$ cat config.mk
export PLATFORM = ihp-sg13g2
export DESIGN_NAME = pipe_hazard_ctrl_flat
export DESIGN_NICKNAME = d
export VERILOG_FILES = /design/src/rtl/pipe_hazard_ctrl_pkg.sv /design/src/rtl/pipe_hazard_ctrl_if.sv /design/src/rtl/pipe_hazard_ctrl_sat_counter.sv /design/src/rtl/pipe_hazard_ctrl.sv /design/src/flat_wrapper.sv
export SDC_FILE = /design/constraint.sdc
export NUM_CORES = 1
export LEC_CHECK = 0
export ABC_AREA = 1
export BUFFER_PORTS_ARGS = -buffer_cell sg13g2_buf_2
export CORE_ASPECT_RATIO = 2
export CORE_MARGIN = 17
export CORE_UTILIZATION = 54
export DETAILED_ROUTE_END_ITERATION = 16
export PLACE_DENSITY = 0.81
export RECOVER_POWER = 50
export SKIP_CTS_REPAIR_TIMING = 1
export SLEW_MARGIN = 20
export SYNTH_ARGS = -nofsm -noshare
export SYNTH_HDL_FRONTEND = slang
export SYNTH_SLANG_ARGS = --single-unit
$ cat constraint.sdc
create_clock -name Clk -period 1.6 [get_ports Clk]
set_input_delay 0.24 -clock Clk [delete_from_list [all_inputs] [get_ports Clk]]
set_output_delay 0.24 -clock Clk [all_outputs]
set_load 0.03 [all_outputs]
$ cat src/rtl/pipe_hazard_ctrl_pkg.sv
// rtl/pipe_hazard_ctrl_pkg.sv - shared states, constants and hazard helper for the pipeline hazard controller
package pipe_ctrl_pkg;

    typedef enum logic [1:0] {
        ST_RUN     = 2'd0,
        ST_LDSTALL = 2'd1,
        ST_FLUSH   = 2'd2,
        ST_MEMWAIT = 2'd3
    } ctrl_state_t;

    localparam logic [4:0] REG_ZERO = 5'd0;

    // Load-use hazard: the load in EX writes a register the ID instruction reads; $zero never counts
    function automatic logic is_ldhaz(input logic       load_ex,
                                      input logic [4:0] dst_ex,
                                      input logic [4:0] rs_id,
                                      input logic [4:0] rt_id);
        return load_ex && (dst_ex != REG_ZERO) && ((dst_ex == rs_id) || (dst_ex == rt_id));
    endfunction

endpackage

$ cat src/rtl/pipe_hazard_ctrl_if.sv
// rtl/pipe_hazard_ctrl_if.sv - pipeline status inputs and stall/flush control outputs
interface pipe_hazard_ctrl_if #(
    parameter int CNT_W = 16
);
    logic [4:0]       IFID_Rs;
    logic [4:0]       IFID_Rt;
    logic             IDEX_MemRead;
    logic [4:0]       IDEX_RtRd;
    logic             EXMEM_Branch;
    logic             EXMEM_Zero;
    logic             EXMEM_JRegControl;
    logic             EXMEM_MemRead;
    logic             EXMEM_MemWrite;
    logic             Mem_Ready;
    logic             PC_Write;
    logic             IFID_Write;
    logic             IDEX_Bubble;
    logic             Flush_IFID;
    logic             Flush_IDEX;
    logic             Flush_EXMEM;
    logic             Pipe_Hold;
    logic             PCSrc;
    logic             Mem_Err;
    logic [1:0]       Ctrl_State;
    logic [CNT_W-1:0] StallCount;
    logic [CNT_W-1:0] FlushCount;

    modport master (
        output IFID_Rs, IFID_Rt, IDEX_MemRead, IDEX_RtRd, EXMEM_Branch, EXMEM_Zero,
               EXMEM_JRegControl, EXMEM_MemRead, EXMEM_MemWrite, Mem_Ready,
        input  PC_Write, IFID_Write, IDEX_Bubble, Flush_IFID, Flush_IDEX, Flush_EXMEM,
               Pipe_Hold, PCSrc, Mem_Err, Ctrl_State, StallCount, FlushCount
    );

    modport slave (
        input  IFID_Rs, IFID_Rt, IDEX_MemRead, IDEX_RtRd, EXMEM_Branch, EXMEM_Zero,
               EXMEM_JRegControl, EXMEM_MemRead, EXMEM_MemWrite, Mem_Ready,
        output PC_Write, IFID_Write, IDEX_Bubble, Flush_IFID, Flush_IDEX, Flush_EXMEM,
               Pipe_Hold, PCSrc, Mem_Err, Ctrl_State, StallCount, FlushCount
    );
endinterface

$ cat src/rtl/pipe_hazard_ctrl_sat_counter.sv
// rtl/pipe_hazard_ctrl_sat_counter.sv - saturating up-counter with synchronous active-low clear
module sat_counter #(
    parameter int W = 16
) (
    input  logic         clk,
    input  logic         clr_n_i,
    input  logic         inc_i,
    output logic [W-1:0] cnt_o
);
    localparam logic [W-1:0] ONE = {{(W-1){1'b0}}, 1'b1};

    logic [W-1:0] cnt_q;
    logic [W-1:0] cnt_d;

    // Hold at all-ones instead of wrapping
    always_comb begin
        cnt_d = cnt_q;
        if (inc_i && (cnt_q != '1)) begin
            cnt_d = cnt_q + ONE;
        end
    end

    // Count register; clear has priority over increment
    always_ff @(posedge clk) begin
        if (!clr_n_i) begin
            cnt_q <= '0;
        end else begin
            cnt_q <= cnt_d;
        end
    end

    assign cnt_o = cnt_q;
endmodule

$ cat src/rtl/pipe_hazard_ctrl.sv
// rtl/pipe_hazard_ctrl.sv - stall/flush sequencer for the 5-stage pipeline registers
module pipe_hazard_ctrl
    import pipe_ctrl_pkg::*;
#(
    parameter int CNT_W       = 16,
    parameter int MEM_TIMEOUT = 64
) (
    input  logic              Clk,
    input  logic              Rst,
    pipe_hazard_ctrl_if.slave bus
);
    localparam int            TW         = $clog2(MEM_TIMEOUT + 1);
    localparam logic [TW-1:0] TIMER_LAST = TW'(MEM_TIMEOUT - 1);

    ctrl_state_t state_q, state_d;
    logic        mem_err_q, mem_err_d;
    logic        taken, memwait, ldhaz, ldhaz_en, timeout;
    logic        pc_write, ifid_write, bubble, flush_all, hold, pcsrc;
    logic        stall_inc, flush_inc, timer_run;
    logic [TW-1:0] timer;

    assign taken    = (bus.EXMEM_Branch & bus.EXMEM_Zero) | bus.EXMEM_JRegControl;
    assign memwait  = (bus.EXMEM_MemRead | bus.EXMEM_MemWrite) & ~bus.Mem_Ready;
    assign ldhaz    = is_ldhaz(bus.IDEX_MemRead, bus.IDEX_RtRd, bus.IFID_Rs, bus.IFID_Rt);
    // After a bubble or a flush the ID instruction is either already stalled once or squashed
    assign ldhaz_en = (state_q == ST_RUN) || (state_q == ST_MEMWAIT);
    assign timeout  = (state_q == ST_MEMWAIT) && memwait && (timer == TIMER_LAST);

    // Mealy control decode: memwait > taken > ldhaz > normal; outputs idle while in reset
    always_comb begin
        state_d    = ST_RUN;
        mem_err_d  = mem_err_q;
        pc_write   = 1'b1;
        ifid_write = 1'b1;
        bubble     = 1'b0;
        flush_all  = 1'b0;
        hold       = 1'b0;
        pcsrc      = 1'b0;
        stall_inc  = 1'b0;
        flush_inc  = 1'b0;
        timer_run  = 1'b0;
        if (Rst) begin
            if (memwait) begin
                hold       = 1'b1;
                pc_write   = 1'b0;
                ifid_write = 1'b0;
                stall_inc  = 1'b1;
                state_d    = ST_MEMWAIT;
                if (state_q == ST_MEMWAIT) begin
                    timer_run = 1'b1;
                    if (timeout) begin
                        mem_err_d = 1'b1;
                        state_d   = ST_RUN;
                    end
                end
            end else if (taken) begin
                pcsrc     = 1'b1;
                flush_all = 1'b1;
                flush_inc = 1'b1;
                state_d   = ST_FLUSH;
            end else if (ldhaz && ldhaz_en) begin
                pc_write   = 1'b0;
                ifid_write = 1'b0;
                bubble     = 1'b1;
                stall_inc  = 1'b1;
                state_d    = ST_LDSTALL;
            end
        end
    end

    // State and sticky timeout flag
    always_ff @(posedge Clk) begin
        if (!Rst) begin
            state_q   <= ST_RUN;
            mem_err_q <= 1'b0;
        end else begin
            state_q   <= state_d;
            mem_err_q <= mem_err_d;
        end
    end

    sat_counter #(.W(CNT_W)) u_stall_cnt (
        .clk     (Clk),
        .clr_n_i (Rst),
        .inc_i   (stall_inc),
        .cnt_o   (bus.StallCount)
    );

    sat_counter #(.W(CNT_W)) u_flush_cnt (
        .clk     (Clk),
        .clr_n_i (Rst),
        .inc_i   (flush_inc),
        .cnt_o   (bus.FlushCount)
    );

    // Counts MEMWAIT cycles; zero whenever the controller is not waiting
    sat_counter #(.W(TW)) u_wait_timer (
        .clk     (Clk),
        .clr_n_i (Rst & timer_run & ~timeout),
        .inc_i   (timer_run),
        .cnt_o   (timer)
    );

    assign bus.PC_Write    = pc_write;
    assign bus.IFID_Write  = ifid_write;
    assign bus.IDEX_Bubble = bubble;
    assign bus.Flush_IFID  = flush_all;
    assign bus.Flush_IDEX  = flush_all;
    assign bus.Flush_EXMEM = flush_all;
    assign bus.Pipe_Hold   = hold;
    assign bus.PCSrc       = pcsrc;
    assign bus.Mem_Err     = mem_err_q;
    assign bus.Ctrl_State  = state_q;
endmodule

$ cat src/flat_wrapper.sv
// flat-port wrapper written by rule: the top's interface ports become plain ports
module pipe_hazard_ctrl_flat import pipe_ctrl_pkg::*;
#(
    parameter int CNT_W       = 16,
    parameter int MEM_TIMEOUT = 64
)
  (Clk, Rst, bus_IFID_Rs, bus_IFID_Rt, bus_IDEX_MemRead, bus_IDEX_RtRd, bus_EXMEM_Branch, bus_EXMEM_Zero, bus_EXMEM_JRegControl, bus_EXMEM_MemRead, bus_EXMEM_MemWrite, bus_Mem_Ready, bus_PC_Write, bus_IFID_Write, bus_IDEX_Bubble, bus_Flush_IFID, bus_Flush_IDEX, bus_Flush_EXMEM, bus_Pipe_Hold, bus_PCSrc, bus_Mem_Err, bus_Ctrl_State, bus_StallCount, bus_FlushCount);
  pipe_hazard_ctrl_if #(.CNT_W(CNT_W)) bus_i ();
  input  logic Clk;
  input  logic Rst;
  input wire logic [$bits(bus_i.IFID_Rs)-1:0] bus_IFID_Rs;
  input wire logic [$bits(bus_i.IFID_Rt)-1:0] bus_IFID_Rt;
  input wire logic [$bits(bus_i.IDEX_MemRead)-1:0] bus_IDEX_MemRead;
  input wire logic [$bits(bus_i.IDEX_RtRd)-1:0] bus_IDEX_RtRd;
  input wire logic [$bits(bus_i.EXMEM_Branch)-1:0] bus_EXMEM_Branch;
  input wire logic [$bits(bus_i.EXMEM_Zero)-1:0] bus_EXMEM_Zero;
  input wire logic [$bits(bus_i.EXMEM_JRegControl)-1:0] bus_EXMEM_JRegControl;
  input wire logic [$bits(bus_i.EXMEM_MemRead)-1:0] bus_EXMEM_MemRead;
  input wire logic [$bits(bus_i.EXMEM_MemWrite)-1:0] bus_EXMEM_MemWrite;
  input wire logic [$bits(bus_i.Mem_Ready)-1:0] bus_Mem_Ready;
  output wire logic [$bits(bus_i.PC_Write)-1:0] bus_PC_Write;
  output wire logic [$bits(bus_i.IFID_Write)-1:0] bus_IFID_Write;
  output wire logic [$bits(bus_i.IDEX_Bubble)-1:0] bus_IDEX_Bubble;
  output wire logic [$bits(bus_i.Flush_IFID)-1:0] bus_Flush_IFID;
  output wire logic [$bits(bus_i.Flush_IDEX)-1:0] bus_Flush_IDEX;
  output wire logic [$bits(bus_i.Flush_EXMEM)-1:0] bus_Flush_EXMEM;
  output wire logic [$bits(bus_i.Pipe_Hold)-1:0] bus_Pipe_Hold;
  output wire logic [$bits(bus_i.PCSrc)-1:0] bus_PCSrc;
  output wire logic [$bits(bus_i.Mem_Err)-1:0] bus_Mem_Err;
  output wire logic [$bits(bus_i.Ctrl_State)-1:0] bus_Ctrl_State;
  output wire logic [$bits(bus_i.StallCount)-1:0] bus_StallCount;
  output wire logic [$bits(bus_i.FlushCount)-1:0] bus_FlushCount;
  assign bus_i.IFID_Rs = bus_IFID_Rs;
  assign bus_i.IFID_Rt = bus_IFID_Rt;
  assign bus_i.IDEX_MemRead = bus_IDEX_MemRead;
  assign bus_i.IDEX_RtRd = bus_IDEX_RtRd;
  assign bus_i.EXMEM_Branch = bus_EXMEM_Branch;
  assign bus_i.EXMEM_Zero = bus_EXMEM_Zero;
  assign bus_i.EXMEM_JRegControl = bus_EXMEM_JRegControl;
  assign bus_i.EXMEM_MemRead = bus_EXMEM_MemRead;
  assign bus_i.EXMEM_MemWrite = bus_EXMEM_MemWrite;
  assign bus_i.Mem_Ready = bus_Mem_Ready;
  assign bus_PC_Write = bus_i.PC_Write;
  assign bus_IFID_Write = bus_i.IFID_Write;
  assign bus_IDEX_Bubble = bus_i.IDEX_Bubble;
  assign bus_Flush_IFID = bus_i.Flush_IFID;
  assign bus_Flush_IDEX = bus_i.Flush_IDEX;
  assign bus_Flush_EXMEM = bus_i.Flush_EXMEM;
  assign bus_Pipe_Hold = bus_i.Pipe_Hold;
  assign bus_PCSrc = bus_i.PCSrc;
  assign bus_Mem_Err = bus_i.Mem_Err;
  assign bus_Ctrl_State = bus_i.Ctrl_State;
  assign bus_StallCount = bus_i.StallCount;
  assign bus_FlushCount = bus_i.FlushCount;
  pipe_hazard_ctrl #(.CNT_W(CNT_W), .MEM_TIMEOUT(MEM_TIMEOUT)) u_core (.Clk(Clk), .Rst(Rst), .bus(bus_i));
endmodule
# Word-level counts from Yosys, hierarchy flattened
# Index checks and enable logic that the tools add are counted.
# word_totals
register_bits,42
inputBits,24
output_inout_bits,43
wordCells,59
# classes
n_addsub,3
reduce_logical,13
eq_ne,7
bitwise,8
muxes,23
# op_table
op,n
$add 16x1->16 const B,2
$ne 16x16->1 const B,2
$mux 1,19
$eq 5x5->1,2
$logic_and 1x1->1,8
$mux 2,4
$add 7x1->7 const B,1
$eq 7x6->1 const B,1
$ne 7x7->1 const B,1
$reduce_bool 5->1,1
$and 1x1->1,4
$reduce_and 3->1,1
$eq 2x2->1 const B,1
$logic_not 2->1,1
$logic_or 1x1->1,2
$not 1->1,2
$or 1x1->1,2

# Depth between registers and ports, before layout
# Gate-level depths: netlist of the first run.
# depth
word_depth,9
mapped_depth,14
ltp_nobuf,14

# Modules after synthesis
# Synthesis of the first run repeated with hierarchy kept, for this count alone.
# hier_totals
cells_unflattened,338
area_unflattened_um2,4693.9
# modules_own_cells
mod,seq_area_each_um2,cells_per_inst,area_per_inst_um2,n_inst
sat_counter at u_core.u_flush_cnt ...,783.8,117,1667.4,2
pipe_hazard_ctrl,147.0,59,684.0,1
sat_counter at u_core.u_wait_timer,342.9,45,675.0,1

# Least setup slack after synthesis of the first run
# OpenSTA, ideal clock, no wires.
# synth_path
path_type,reg-to-reg
startpoint,"register u_core.u_stall_cnt.cnt_q[1], in the netlist u_core.u_stall_cnt.cnt_o[1]"
endpoint,"register u_core.u_stall_cnt.cnt_q[5], in the netlist u_core.u_stall_cnt.cnt_o[5]"
arrival_ns,1.453
path_stages_with_launch,13
path_slack_ns,0.027
setup_time_ns,0.121
n_path_buf,2
path_cell_list,dfrbpq_1 nand2_2 nor3_2 nand4_1 nor3_2 nand3_1 nor3_2 nand3_1 buf_4 buf_8 nand2_1 nand2_2 a21oi_2
# synth_via
elab_chain_cells,2
# synth_lines
item,line_no,source
start: declaration,pipe_hazard_ctrl_sat_counter.sv:12,logic [W-1:0] cnt_q;
start signal: assignment,pipe_hazard_ctrl_sat_counter.sv:28,cnt_q <= cnt_d;
"parallel branches: the longest is 2 deep, another holds $add 16x1->16",--,
# Several ways; the timed one is not identified.
# A chain may end at the register's enable or synchronous reset.

# Worst setup path after layout of the first run
# layout_path
startpoint,"register u_core.u_flush_cnt.cnt_q[0], in the netlist u_core.u_flush_cnt.cnt_o[0]"
endpoint,"register u_core.u_flush_cnt.cnt_q[7], in the netlist u_core.u_flush_cnt.cnt_o[7]"
# layout_via
elab_chain_cells,2
# layout_lines
item,line_no
start: declaration,pipe_hazard_ctrl_sat_counter.sv:12
start signal: assignment,pipe_hazard_ctrl_sat_counter.sv:28
"parallel branches: the longest is 2 deep, another holds $add 16x1->16",--
# Several ways; the timed one is not identified.

==> flow_summary.rst, run 1 <==
.. list-table::
   :header-rows: 1

   * - Metric
     - Value
   * - Outcome
     - finished, violations left
   * - Violations in the final reports
     - setup timing
   * - Combinational share of power
     - 0.076
   * - Area of all placed cells without fillers
     - roughly 0.0057 sq mm
   * - Remaining routing DRC violations
     - 0
   * - Worst hold slack
     - slightly above 200 ps
   * - Area Growth Syn to Fin
     - 29.8%
   * - R2R depth
     - 12
   * - Metal3 WL post-DR
     - between 3000 and 4000 um
   * - Worst vdd rail ir drop
     - 0.00535 V
   * - Total count of hold-check failures in the final report
     - 0
   * - Cell Int Power
     - 1.71 mW
   * - Cell area power density
     - 362 mW/mm^2
   * - Post-route minimum period
     - 1610 ps
   * - Final Instance Count excl. Fillers
     - 457
   * - Switching power
     - 0.364 mW
   * - Total Power
     - 2.07 mW
   * - Ratio of routed vias to standard cells
     - 5.28
   * - Metal2 Wirelength
     - 5730 um
   * - Data arrival time of the worst path
     - between 1500 and 2000 ps
   * - Number of max-fanout violations in the final report
     - 0
   * - Taps Inserted
     - 0
   * - Unrepaired setup endpoints after global routing
     - true
   * - CTS tree
     - done
   * - Post-synthesis cell type count
     - 26
   * - Leakage
     - 157 nW
   * - Die footprint
     - 0.0158 sq mm
   * - Leading cell types by total area after synthesis
     - sg13g2_dfrbpq_1 (47%), sg13g2_nand2_1 (8.7%), sg13g2_a21oi_1 (7.0%)
   * - Number of cells in the design after placement
     - approximately 420
   * - Sequential-to-total area share from yosys stat
     - 0.467
   * - Total negative setup slack
     - -6.09 ps
   * - Synthesized area
     - 0.00441 sq mm
   * - Cell-by-cell listing of the critical path
     - nand2_2 > nor3_2 > nand4_1 > nor3_2 > nand3_1 > nor3_2 > nand3_1 > buf_2 > buf_4 > nand3_1 > nand2_1 > nor2b_1
   * - Post-place instance area
     - 0.00531 sq mm
   * - Antenna diode count
     - 0
   * - Height of the chip
     - 162 um
   * - Number of clock sinks
     - 42
   * - Post-detail-place hpwl
     - ~7300 um
   * - # fillers
     - 424
   * - DRT Wirelength
     - about 9400 um
   * - Crit-path max cell delay
     - 200 ps
   * - Count of H-tree levels built during CTS
     - 3
   * - Flop and latch count out of synthesis
     - 42
   * - Root buffer cell
     - sg13g2_buf_4
   * - Final setup vio count
     - 3
   * - Count of vias placed by the detailed router
     - 2412
   * - Rel. slew slack
     - 0.849
   * - Most used cells in the layout excluding fill and tap cells
     - sg13g2_buf_1 (59), sg13g2_inv_1 (43), sg13g2_buf_2 (43)
   * - TritonCTS Buffers
     - 9
   * - Largest net degree at the start of global routing
     - 9
   * - Switching part of the total
     - 0.176
   * - Clock latency reported for the late side of the worst-skew pair
     - about 230 ps
   * - Most common cell after layout, fill and taps aside
     - sg13g2_buf_1
   * - RePlAce Congestion
     - 0.490
   * - Count of buffers inserted at the top-level ports
     - 66
   * - Area fraction of the dominant cell type after synthesis
     - 0.467
   * - Io pins
     - between 60 and 70
   * - Area of the core
     - 0.00790 sq mm
   * - Starting DRC count in detailed routing
     - 196
   * - Class of the most critical setup path
     - flip-flop to flip-flop
   * - Final Skew
     - 6.98 ps
   * - DRT Pass-1 Iters
     - 4
   * - Number of warnings issued by yosys
     - 1
   * - Sequential share of power
     - 0.695
   * - Worst Max-Slew Pin Slew
     - 379 ps
   * - Wire length on Metal4
     - 382 um
   * - Cell Rows
     - 33
   * - Clock network fraction of design power
     - 0.229
   * - Tightest Hold Check Type
     - input pin to flip-flop
   * - Average wire per cell in the routed design
     - 20.5 um
   * - Post-DRT Antenna Nets
     - 0
   * - Critical Path Sink Type
     - flip-flop
   * - Library cell occupying the most area in the post-synthesis netlist
     - sg13g2_dfrbpq_1
   * - Slowest cell on crit path
     - sg13g2_dfrbpq_2
   * - Hold Path Cell Cnt
     - 3
   * - Clock transition at the register clock pins on the worst setup and hold paths after CTS
     - 50 ps
   * - Antenna violations before repair
     - 0
   * - All-layer global routing usage
     - 0.0808
   * - Max-slew violation count
     - 0
   * - Fmax achieved
     - 623 MHz
   * - Number of global-route vias before repair
     - 2129
   * - Wire length of the first global-routing pass
     - 13700 um
   * - Effective utilization at floorplan
     - 0.557
   * - Net total in the final layout
     - 477
   * - Number of max-cap violations
     - 0
   * - Share of cells above drive strength 1
     - 0.225
   * - Chip width
     - approximately 98 um
   * - Synthesized instance count
     - a little over 300
   * - Type of element launching the critical path
     - flip-flop
   * - Most frequently used flop master after synthesis
     - sg13g2_dfrbpq_1
   * - Required @ worst endpoint
     - 1710 ps
   * - Average size of a mapped cell
     - 14.3 sq um
   * - Largest fanout of any net on the critical path
     - 8
   * - Overflow left after global routing
     - 0
   * - Share of the clock period used by the worst path
     - 1.00
   * - Smallest setup slack after layout
     - -5.02 ps
   * - Deepest clock path buffer count
     - 2
[per-stage QoR]
| stage | worst slack (ps) | utilization |
|---|---|---|
| 6_report | -5.02 | 0.724 |
| 5_1_grt | -134 | 0.724 |
| 4_1_cts | -46.3 | 0.692 |
| 3_5_place_dp | -17.4 | 0.671 |
| 3_3_place_gp | 71.9 | 0.671 |
| 2_1_floorplan | 26.8 | - |
[power groups by stage]
stage | Sequential (mW) | Clock, mW | Combinational, mW
after floorplan | 1.47 | 0 | 0.0817
after global placement | 1.46 | 0 | 0.143
after detailed placement | 1.46 | 0 | 0.146
after CTS | 1.44 | 0.483 | 0.147
after global routing | 1.44 | 0.525 | 0.172
final | 1.44 | 0.473 | 0.158
[cells in the mapped netlist, types with 4 or more instances]
| library cell | n |
|---|---|
| sg13g2_nand2_1 | 53 |
| sg13g2_nor2_1 | 31 |
| sg13g2_buf_1 | 7 |
| sg13g2_xor2_1 | 4 |
| sg13g2_a21oi_1 | 34 |
| sg13g2_inv_1 | 40 |
| sg13g2_nand2_2 | 5 |
| sg13g2_nor3_1 | 13 |
| sg13g2_xnor2_1 | 15 |
| sg13g2_nor2b_1 | 9 |
| sg13g2_nor3_2 | 6 |
| sg13g2_nand3_1 | 22 |
| sg13g2_nand4_1 | 4 |
| sg13g2_dfrbpq_1 | 42 |
[kinds of logic (layout without fill, tap and decap cells)]
logic type	after synthesis	in the layout	synth area share
AOI/OAI and AO/OA	39	39	0.0828
xor gates and xnor gates	19	19	0.0626
buffers and inverters	55	163	0.0910
DFF	42	42	0.467
other	1	42	0.00165
and+or+nand+nor	152	152	0.295
[cell type report]
cell class	instances	area, sq um	area share
clock buffers	9	131	0.0228
clock inverters	6	32.7	0.00571
inverters	42	241	0.0422
multi-input cells	210	2050	0.358
flip-flops and latches	42	2070	0.362
tie cells	42	305	0.0533
repair buffers	106	894	0.156
[registers in the layout (all words and copies together), names as in the netlist]
register	count
u_core.bus.Ctrl_State	2
u_core.bus.Mem_Err	1
u_core.u_flush_cnt.cnt_o	16
u_core.u_stall_cnt.cnt_o	16
u_core.u_wait_timer.cnt_o	7
[metal layers]
layer / track usage / part of all wire / up-vias
Metal5: 0 / 0.0017 / -
Metal4: 0 / 0.041 / 3
Metal3: 0.0968 / 0.35 / 72
Metal2: 0.244 / 0.61 / 1073
Metal1: - / - / 1264
[critical path, delay by kind of cell, from the launching register on]
| kind | cells | cell delay (ps) |
|---|---|---|
| flip-flops | 1 | 200 |
| buffers and inverters | 2 | 220 |
| AND/OR/NAND/NOR | 10 | 1050 |
[path summary, 6_finish.rpt]
kind,endpoint,from,slack (ps)
max,u_core.u_flush_cnt.cnt_o[7],u_core.u_flush_cnt.cnt_o[0],-5
min,u_core.u_flush_cnt.cnt_o[4],Rst,210
max reg2reg,u_core.u_flush_cnt.cnt_o[7],u_core.u_flush_cnt.cnt_o[0],-5
min reg2reg,u_core.u_wait_timer.cnt_o[6],u_core.u_wait_timer.cnt_o[6],300
Note: power is estimated with default switching activity, not from simulation.
==> run 2: changes to the inputs <==
--- a/config.mk
+++ b/config.mk
@@ -9,10 +9,12 @@
 export BUFFER_PORTS_ARGS = -buffer_cell sg13g2_buf_2
 export CORE_ASPECT_RATIO = 2
 export CORE_MARGIN = 17
-export CORE_UTILIZATION = 54
+export CORE_UTILIZATION = 49
+export CTS_CLUSTER_DIAMETER = 30
 export DETAILED_ROUTE_END_ITERATION = 16
-export PLACE_DENSITY = 0.81
+export PLACE_DENSITY = 0.78
 export RECOVER_POWER = 50
+export SETUP_SLACK_MARGIN = 0.05
 export SKIP_CTS_REPAIR_TIMING = 1
 export SLEW_MARGIN = 20
 export SYNTH_ARGS = -nofsm -noshare
==> constraint.sdc (replaced) <==
create_clock -name Clk -period 1.4 [get_ports Clk]
set_input_delay 0.21 -clock Clk [delete_from_list [all_inputs] [get_ports Clk]]
set_output_delay 0.21 -clock Clk [all_outputs]
set_load 0.03 [all_outputs]
==> run 2 against run 1 <==
  * The run still ends with setup timing unresolved
  * Via count down 2.3%
  * Clock skew down 1.2 ps
  * Critical path type unchanged
  * Register-to-register slack worse by 180 ps
  * Flip-flop and latch count unchanged
  * Global-route usage down 0.43 points
  * Hold slack better by 88 ps
  * Sequential share of layout area down 1.8 points
  * Clock-buffer cell count up 1
  * Combinational power up 19%
  * First-iteration DRC count down 42%
  * Routed wire length up 0.34%
  * Cell count up 5.0%
==> flow_summary.rst, run 2 (same netlist as run 1, synthesis figures left out) <==
.. list-table::
   :header-rows: 1

   * - Metric
     - Value
   * - Post-place instance area
     - 0.00562 sq mm
   * - Unrepaired setup endpoints after global routing
     - true
   * - Slowest cell on crit path
     - sg13g2_nand4_1
   * - Final setup vio count
     - 30
   * - CTS tree
     - done
   * - Cell area power density
     - 394 mW/mm^2
   * - Tightest Hold Check Type
     - flip-flop to flip-flop
   * - Antenna diode count
     - 0
   * - Height of the chip
     - 168 um
   * - Startpoint of the worst-slack reg-to-reg timing path
     - u_core.u_stall_cnt.cnt_o[1]
   * - Required @ worst endpoint
     - 1500 ps
   * - Overflow left after global routing
     - 0
   * - Largest fanout of any net on the critical path
     - 4
   * - Average wire per cell in the routed design
     - between 15 and 20 um
   * - Share of cells above drive strength 1
     - 0.292
   * - Remaining routing DRC violations
     - 0
   * - Clock latency reported for the late side of the worst-skew pair
     - 230 ps
   * - Total count of hold-check failures in the final report
     - 0
   * - Number of cells in the design after placement
     - approximately 450
   * - Final Instance Count excl. Fillers
     - 480
   * - # fillers
     - 456
   * - Area of all placed cells without fillers
     - 0.00604 sq mm
   * - Area Growth Syn to Fin
     - 37.0%
   * - Data arrival time of the worst path
     - 1690 ps
   * - Max-slew violation count
     - 0
   * - RePlAce Congestion
     - around 0.49
   * - R2R depth
     - 12
   * - Post-route minimum period
     - 1580 ps
   * - Count of vias placed by the detailed router
     - 2357
   * - Number of global-route vias before repair
     - roughly 2.2k
   * - Share of the clock period used by the worst path
     - 1.13
   * - Worst hold slack
     - 294 ps
   * - Total negative setup slack
     - -2890 ps
   * - Count of buffers inserted at the top-level ports
     - 66
   * - Launch instance of the worst min-delay path
     - u_core.u_wait_timer.cnt_o[6]
   * - DRT Pass-1 Iters
     - 4
   * - Endpoint with the worst hold slack
     - u_core.u_wait_timer.cnt_o[6]
   * - Number of max-fanout violations in the final report
     - 0
   * - Taps Inserted
     - 0
   * - Fmax achieved
     - between 600 and 700 MHz
   * - Leakage
     - 185 nW
   * - Count of H-tree levels built during CTS
     - 3
   * - All-layer global routing usage
     - 0.0765
   * - Outcome
     - finished, violations left
   * - Minimum setup slack among reg-to-reg paths
     - -180 ps
   * - Critical Path Sink Type
     - flip-flop
   * - Critical R2R Capture
     - u_core.u_stall_cnt.cnt_o[0]
   * - Starting DRC count in detailed routing
     - 114
   * - Number of clock sinks
     - 42
   * - Ratio of routed vias to standard cells
     - 4.91
   * - Class of the most critical setup path
     - flip-flop to flip-flop
   * - Antenna violations before repair
     - 0
   * - Crit-path max cell delay
     - around 200 ps
   * - Final Skew
     - 5.78 ps
   * - Post-DRT Antenna Nets
     - 0
   * - Most common cell after layout, fill and taps aside
     - sg13g2_buf_2
   * - Type of element launching the critical path
     - flip-flop
   * - Total Power
     - 2.38 mW
   * - Most used cells in the layout excluding fill and tap cells
     - sg13g2_buf_2 (63), sg13g2_buf_1 (58), sg13g2_inv_1 (42), sg13g2_tiehi (42), sg13g2_nand2_1 (37)
   * - Die footprint
     - about 0.017 sq mm
   * - Cell-by-cell listing of the critical path
     - nand2_2 > nor3_2 > nand4_1 > nor3_2 > nand3_1 > nor3_2 > nand3_1 > buf_2 > buf_2 > nand2_1 > nand2_1 > a21oi_1
   * - Violations in the final reports
     - setup timing
   * - DRT Wirelength
     - 9410 um
   * - Io pins
     - 67
   * - Cell occurring most often along the worst timing path
     - sg13g2_nor3_2
   * - Wire length of the first global-routing pass
     - 14200 um
   * - Net total in the final layout
     - 499
   * - Area of the core
     - between 0.008 and 0.009 sq mm
   * - Worst vdd rail ir drop
     - 0.0131 V
   * - Worst Max-Slew Pin Slew
     - approximately 270 ps
   * - Effective utilization at floorplan
     - 0.514
   * - Smallest setup slack after layout
     - -181 ps
   * - Root buffer cell
     - sg13g2_buf_4
   * - Chip width
     - 101 um
   * - TritonCTS Buffers
     - 9
   * - Number of max-cap violations
     - 0
   * - Largest net degree at the start of global routing
     - 9
   * - Clock transition at the register clock pins on the worst setup and hold paths after CTS
     - 50 ps
   * - Deepest clock path buffer count
     - 2
   * - Hold Path Cell Cnt
     - 1
   * - Post-detail-place hpwl
     - 7520 um
   * - Cell Rows
     - 34
   * - Rel. slew slack
     - 0.894
-- run 2: cell count changes in the layout (fill, tap and decap cells not counted), sizes merged --
cell  before  now
buf      115  138
-- run 2: worst max-delay path: cells and delay by family (launching register included) --
kind	cells	cell delay (ps)
DFF	1	190
and+or+nand+nor	9	980
AOI/OAI and AO/OA	1	70
buffers and inverters	2	210
-- run 2: where the power goes --
group	switching [mW]	internal (mW)
Clock	0.289	0.257
Combinational	0.118	0.0697
Sequential	0.00680	1.64
-- run 2: worst max-delay path by stage --
stage                           startpoint                            to  slack [ps]
3_3_place_gp   u_core.u_stall_cnt.cnt_o[1]   u_core.u_stall_cnt.cnt_o[8]        -150
3_5_place_dp   u_core.u_stall_cnt.cnt_o[1]  u_core.u_stall_cnt.cnt_o[10]        -180
5_1_grt        u_core.u_stall_cnt.cnt_o[1]   u_core.u_stall_cnt.cnt_o[4]        -300
4_1_cts        u_core.u_stall_cnt.cnt_o[1]  u_core.u_stall_cnt.cnt_o[10]        -200
2_1_floorplan  u_core.u_stall_cnt.cnt_o[1]   u_core.u_stall_cnt.cnt_o[5]        -140
6_report       u_core.u_stall_cnt.cnt_o[1]   u_core.u_stall_cnt.cnt_o[0]        -180
-- run 2: stage by stage --
stage / util / worst slack (ps)
global route: 0.704 / -297
finish: 0.704 / -181
CTS: 0.675 / -196
detailed placement: 0.655 / -176
floorplan: - / -135
global placement: 0.655 / -153
-- run 2: metal layers --
metal   vias up  track usage  wire [um]
Metal1     1314            -          -
Metal2      984        0.244       6080
Metal3       59       0.0796       2870
Metal4        0      0.00806        457
Metal5        -            0          0
-- run 2: cell type report --
class                           count  area (sq um)  share of cell area
Clock buffer                       10           138              0.0228
Clock inverter                      6          32.7             0.00541
Inverter                           42           247              0.0409
Multi-Input combinational cell    210          2090               0.346
Sequential cell                    42          2070               0.343
Tie cell                           42           305              0.0505
Timing Repair Buffer              128          1160               0.191
==> run 3: changes to the inputs <==
--- a/config.mk
+++ b/config.mk
@@ -12,6 +12,7 @@
 export CORE_UTILIZATION = 49
 export CTS_CLUSTER_DIAMETER = 30
 export DETAILED_ROUTE_END_ITERATION = 16
+export GPL_TIMING_DRIVEN = 0
 export PLACE_DENSITY = 0.78
 export RECOVER_POWER = 50
 export SETUP_SLACK_MARGIN = 0.05
==> run 3 against run 2 <==
  * The flow still finishes with violations (setup timing)
  * Largest cell class unchanged
  * Flip-flop and latch count did not move
  * Hold slack got worse by 59 ps
  * Design area grew 1.6%
  * Cell count shrank 2.5%
  * Largest power group unchanged
  * Highest routed layer is now Metal5
  * Setup slack worse by 310 ps
==> flow_summary.rst, run 3 (same netlist as run 1, synthesis figures left out) <==
.. list-table::
   :header-rows: 1

   * - Metric
     - Value
   * - Outcome
     - finished, violations left
   * - Violations in the final reports
     - setup timing
   * - Max-slew violation count
     - 0
   * - Antenna violations before repair
     - 0
   * - Share of cells above drive strength 1
     - 0.344
   * - Effective utilization at floorplan
     - 0.514
   * - R2R depth
     - 13
   * - Share of the clock period used by the worst path
     - 1.35
   * - Deepest clock path buffer count
     - 2
   * - Number of clock sinks
     - 42
   * - Launch instance of the worst min-delay path
     - Rst
   * - Area of the core
     - around 0.0086 sq mm
   * - Most common cell after layout, fill and taps aside
     - sg13g2_buf_2
   * - Cell-by-cell listing of the critical path
     - nand2_2 > nor3_2 > nand4_1 > nor3_2 > nand3_1 > nor3_2 > nand3_1 > buf_8 > buf_16 > buf_16 > nand2_2 > nand2_2 > a21oi_2
   * - Clock latency reported for the late side of the worst-skew pair
     - 230 ps
   * - Number of max-cap violations
     - 0
   * - Unrepaired setup endpoints after global routing
     - true
   * - Post-place instance area
     - 0.00541 sq mm
   * - Critical path buffer and inverter count
     - 3
   * - Leakage
     - 187 nW
   * - Data arrival time of the worst path
     - 2000 ps
   * - Type of element launching the critical path
     - flip-flop
   * - Height of the chip
     - 168 um
   * - Largest net degree at the start of global routing
     - 9
   * - TritonCTS Buffers
     - 9
   * - Taps Inserted
     - 0
   * - DRT Wirelength
     - 10200 um
   * - Total Power
     - 2.40 mW
   * - Overflow left after global routing
     - 0
   * - Final setup vio count
     - 32
   * - Chip width
     - 101 um
   * - Class of the most critical setup path
     - flip-flop to flip-flop
   * - Smallest setup slack after layout
     - -490 ps
   * - Remaining routing DRC violations
     - 0
   * - Ratio of routed vias to standard cells
     - 5.38
   * - Required @ worst endpoint
     - 1510 ps
   * - Post-DRT Antenna Nets
     - 0
   * - Post-Route Utilization
     - 0.715
   * - Average wire per cell in the routed design
     - 21.7 um
   * - Net total in the final layout
     - 487
   * - Number of max-fanout violations in the final report
     - 0
   * - DRT Pass-1 Iters
     - 4
   * - Worst vdd rail ir drop
     - 0.00465 V
   * - Cell Rows
     - 34
   * - Area of all placed cells without fillers
     - roughly 0.006 sq mm
   * - Count of buffers inserted at the top-level ports
     - 66
   * - Die footprint
     - 0.0170 sq mm
   * - Hold Path Cell Cnt
     - 4
   * - Antenna diode count
     - 0
   * - Number of global-route vias before repair
     - 2249
   * - Post-route minimum period
     - 1890 ps
   * - Largest fanout of any net on the critical path
     - 8
   * - Critical Path Stages
     - 13
   * - Cell family contributing the most delay on the critical path
     - simple AND/OR/NAND/NOR gates
   * - Most used cells in the layout excluding fill and tap cells
     - sg13g2_buf_2 (66), sg13g2_inv_1 (43), sg13g2_tiehi (42)
   * - Startpoint of the worst-slack reg-to-reg timing path
     - u_core.u_flush_cnt.cnt_o[0]
   * - Fmax achieved
     - 529 MHz
   * - Tightest Hold Check Type
     - input pin to flip-flop
   * - Final Skew
     - 6.88 ps
   * - Io pins
     - between 60 and 70
   * - Total count of hold-check failures in the final report
     - 0
   * - All-layer global routing usage
     - 0.0797
   * - CTS tree
     - done
   * - Slowest cell on crit path
     - sg13g2_nand4_1
   * - Origin of the worst setup path
     - u_core.u_flush_cnt.cnt_o[0]
   * - Area Growth Syn to Fin
     - 39.2%
   * - Critical Path Sink Type
     - flip-flop
   * - Rel. slew slack
     - 0.871
   * - Wire length of the first global-routing pass
     - approximately 15000 um
   * - RePlAce Congestion
     - 0.491
   * - Root buffer cell
     - sg13g2_buf_4
   * - Cell area power density
     - roughly 400 mW/mm^2
   * - Count of vias placed by the detailed router
     - 2520
   * - Count of H-tree levels built during CTS
     - 3
   * - DP Worst Slack
     - -480 ps
   * - Post-detail-place hpwl
     - just under 8000 um
   * - Worst Max-Slew Pin Slew
     - 324 ps
   * - Starting DRC count in detailed routing
     - ~170
   * - Clock transition at the register clock pins on the worst setup and hold paths after CTS
     - 50 ps
   * - Crit-path max cell delay
     - 240 ps
run 3: cell count changes in the layout (fill, tap and decap cells not counted), sizes merged:
cell and change:
buf -12
run 3: worst reg2reg max path, delay by kind of cell, from the launching register on:
family | cells | stage delay [ps]
AO/OA/AOI/OAI | 1 | 60
buffers and inverters | 3 | 270
flip-flops | 1 | 200
AND/OR/NAND/NOR | 9 | 1240
run 3: final timing paths:
path / endpoint / slack (ps)
hold / removal: u_core.u_stall_cnt.cnt_o[14] / 230
setup / recovery: u_core.u_flush_cnt.cnt_o[8] / -490
setup reg to reg: u_core.u_flush_cnt.cnt_o[8] / -490
hold reg to reg: u_core.u_wait_timer.cnt_o[1] / 300
run 3: stage by stage:
step	setup TNS (ps)	instances	hold slack, ps
after floorplan	-2230	349	265
after global placement	-7810	415	275
after detailed placement	-11650	423	283
after CTS	-11960	439	219
after global routing	-15350	468	219
final	-11240	468	234
run 3: power by group:
group | total, mW | internal [mW] | switching, mW
Clock | 0.553 | 0.257 | 0.296
Sequential | 1.65 | 1.64 | 0.00813
Combinational | 0.200 | 0.0753 | 0.125
run 3: cell type report:
type / count / area, sq um
tie cells: 42 / 305
inverters: 42 / 245
plain buffers: 13 / 205
repair buffers: 103 / 983
clock inverters: 6 / 32.7
fillers: 417 / 2440
multi-input cells: 210 / 2150
flip-flops and latches: 42 / 2080
clock buffers: 10 / 138
run 3: routing by layer:
layer | wire (um) | share of wire | global-route usage | up-vias
Metal1 | - | - | - | 1296
Metal2 | 6240 | 0.61 | 0.252 | 1125
Metal3 | 3160 | 0.31 | 0.0873 | 95
Metal4 | 752 | 0.074 | 0.00461 | 4
Metal5 | 1 | 0.000098 | 0 | -
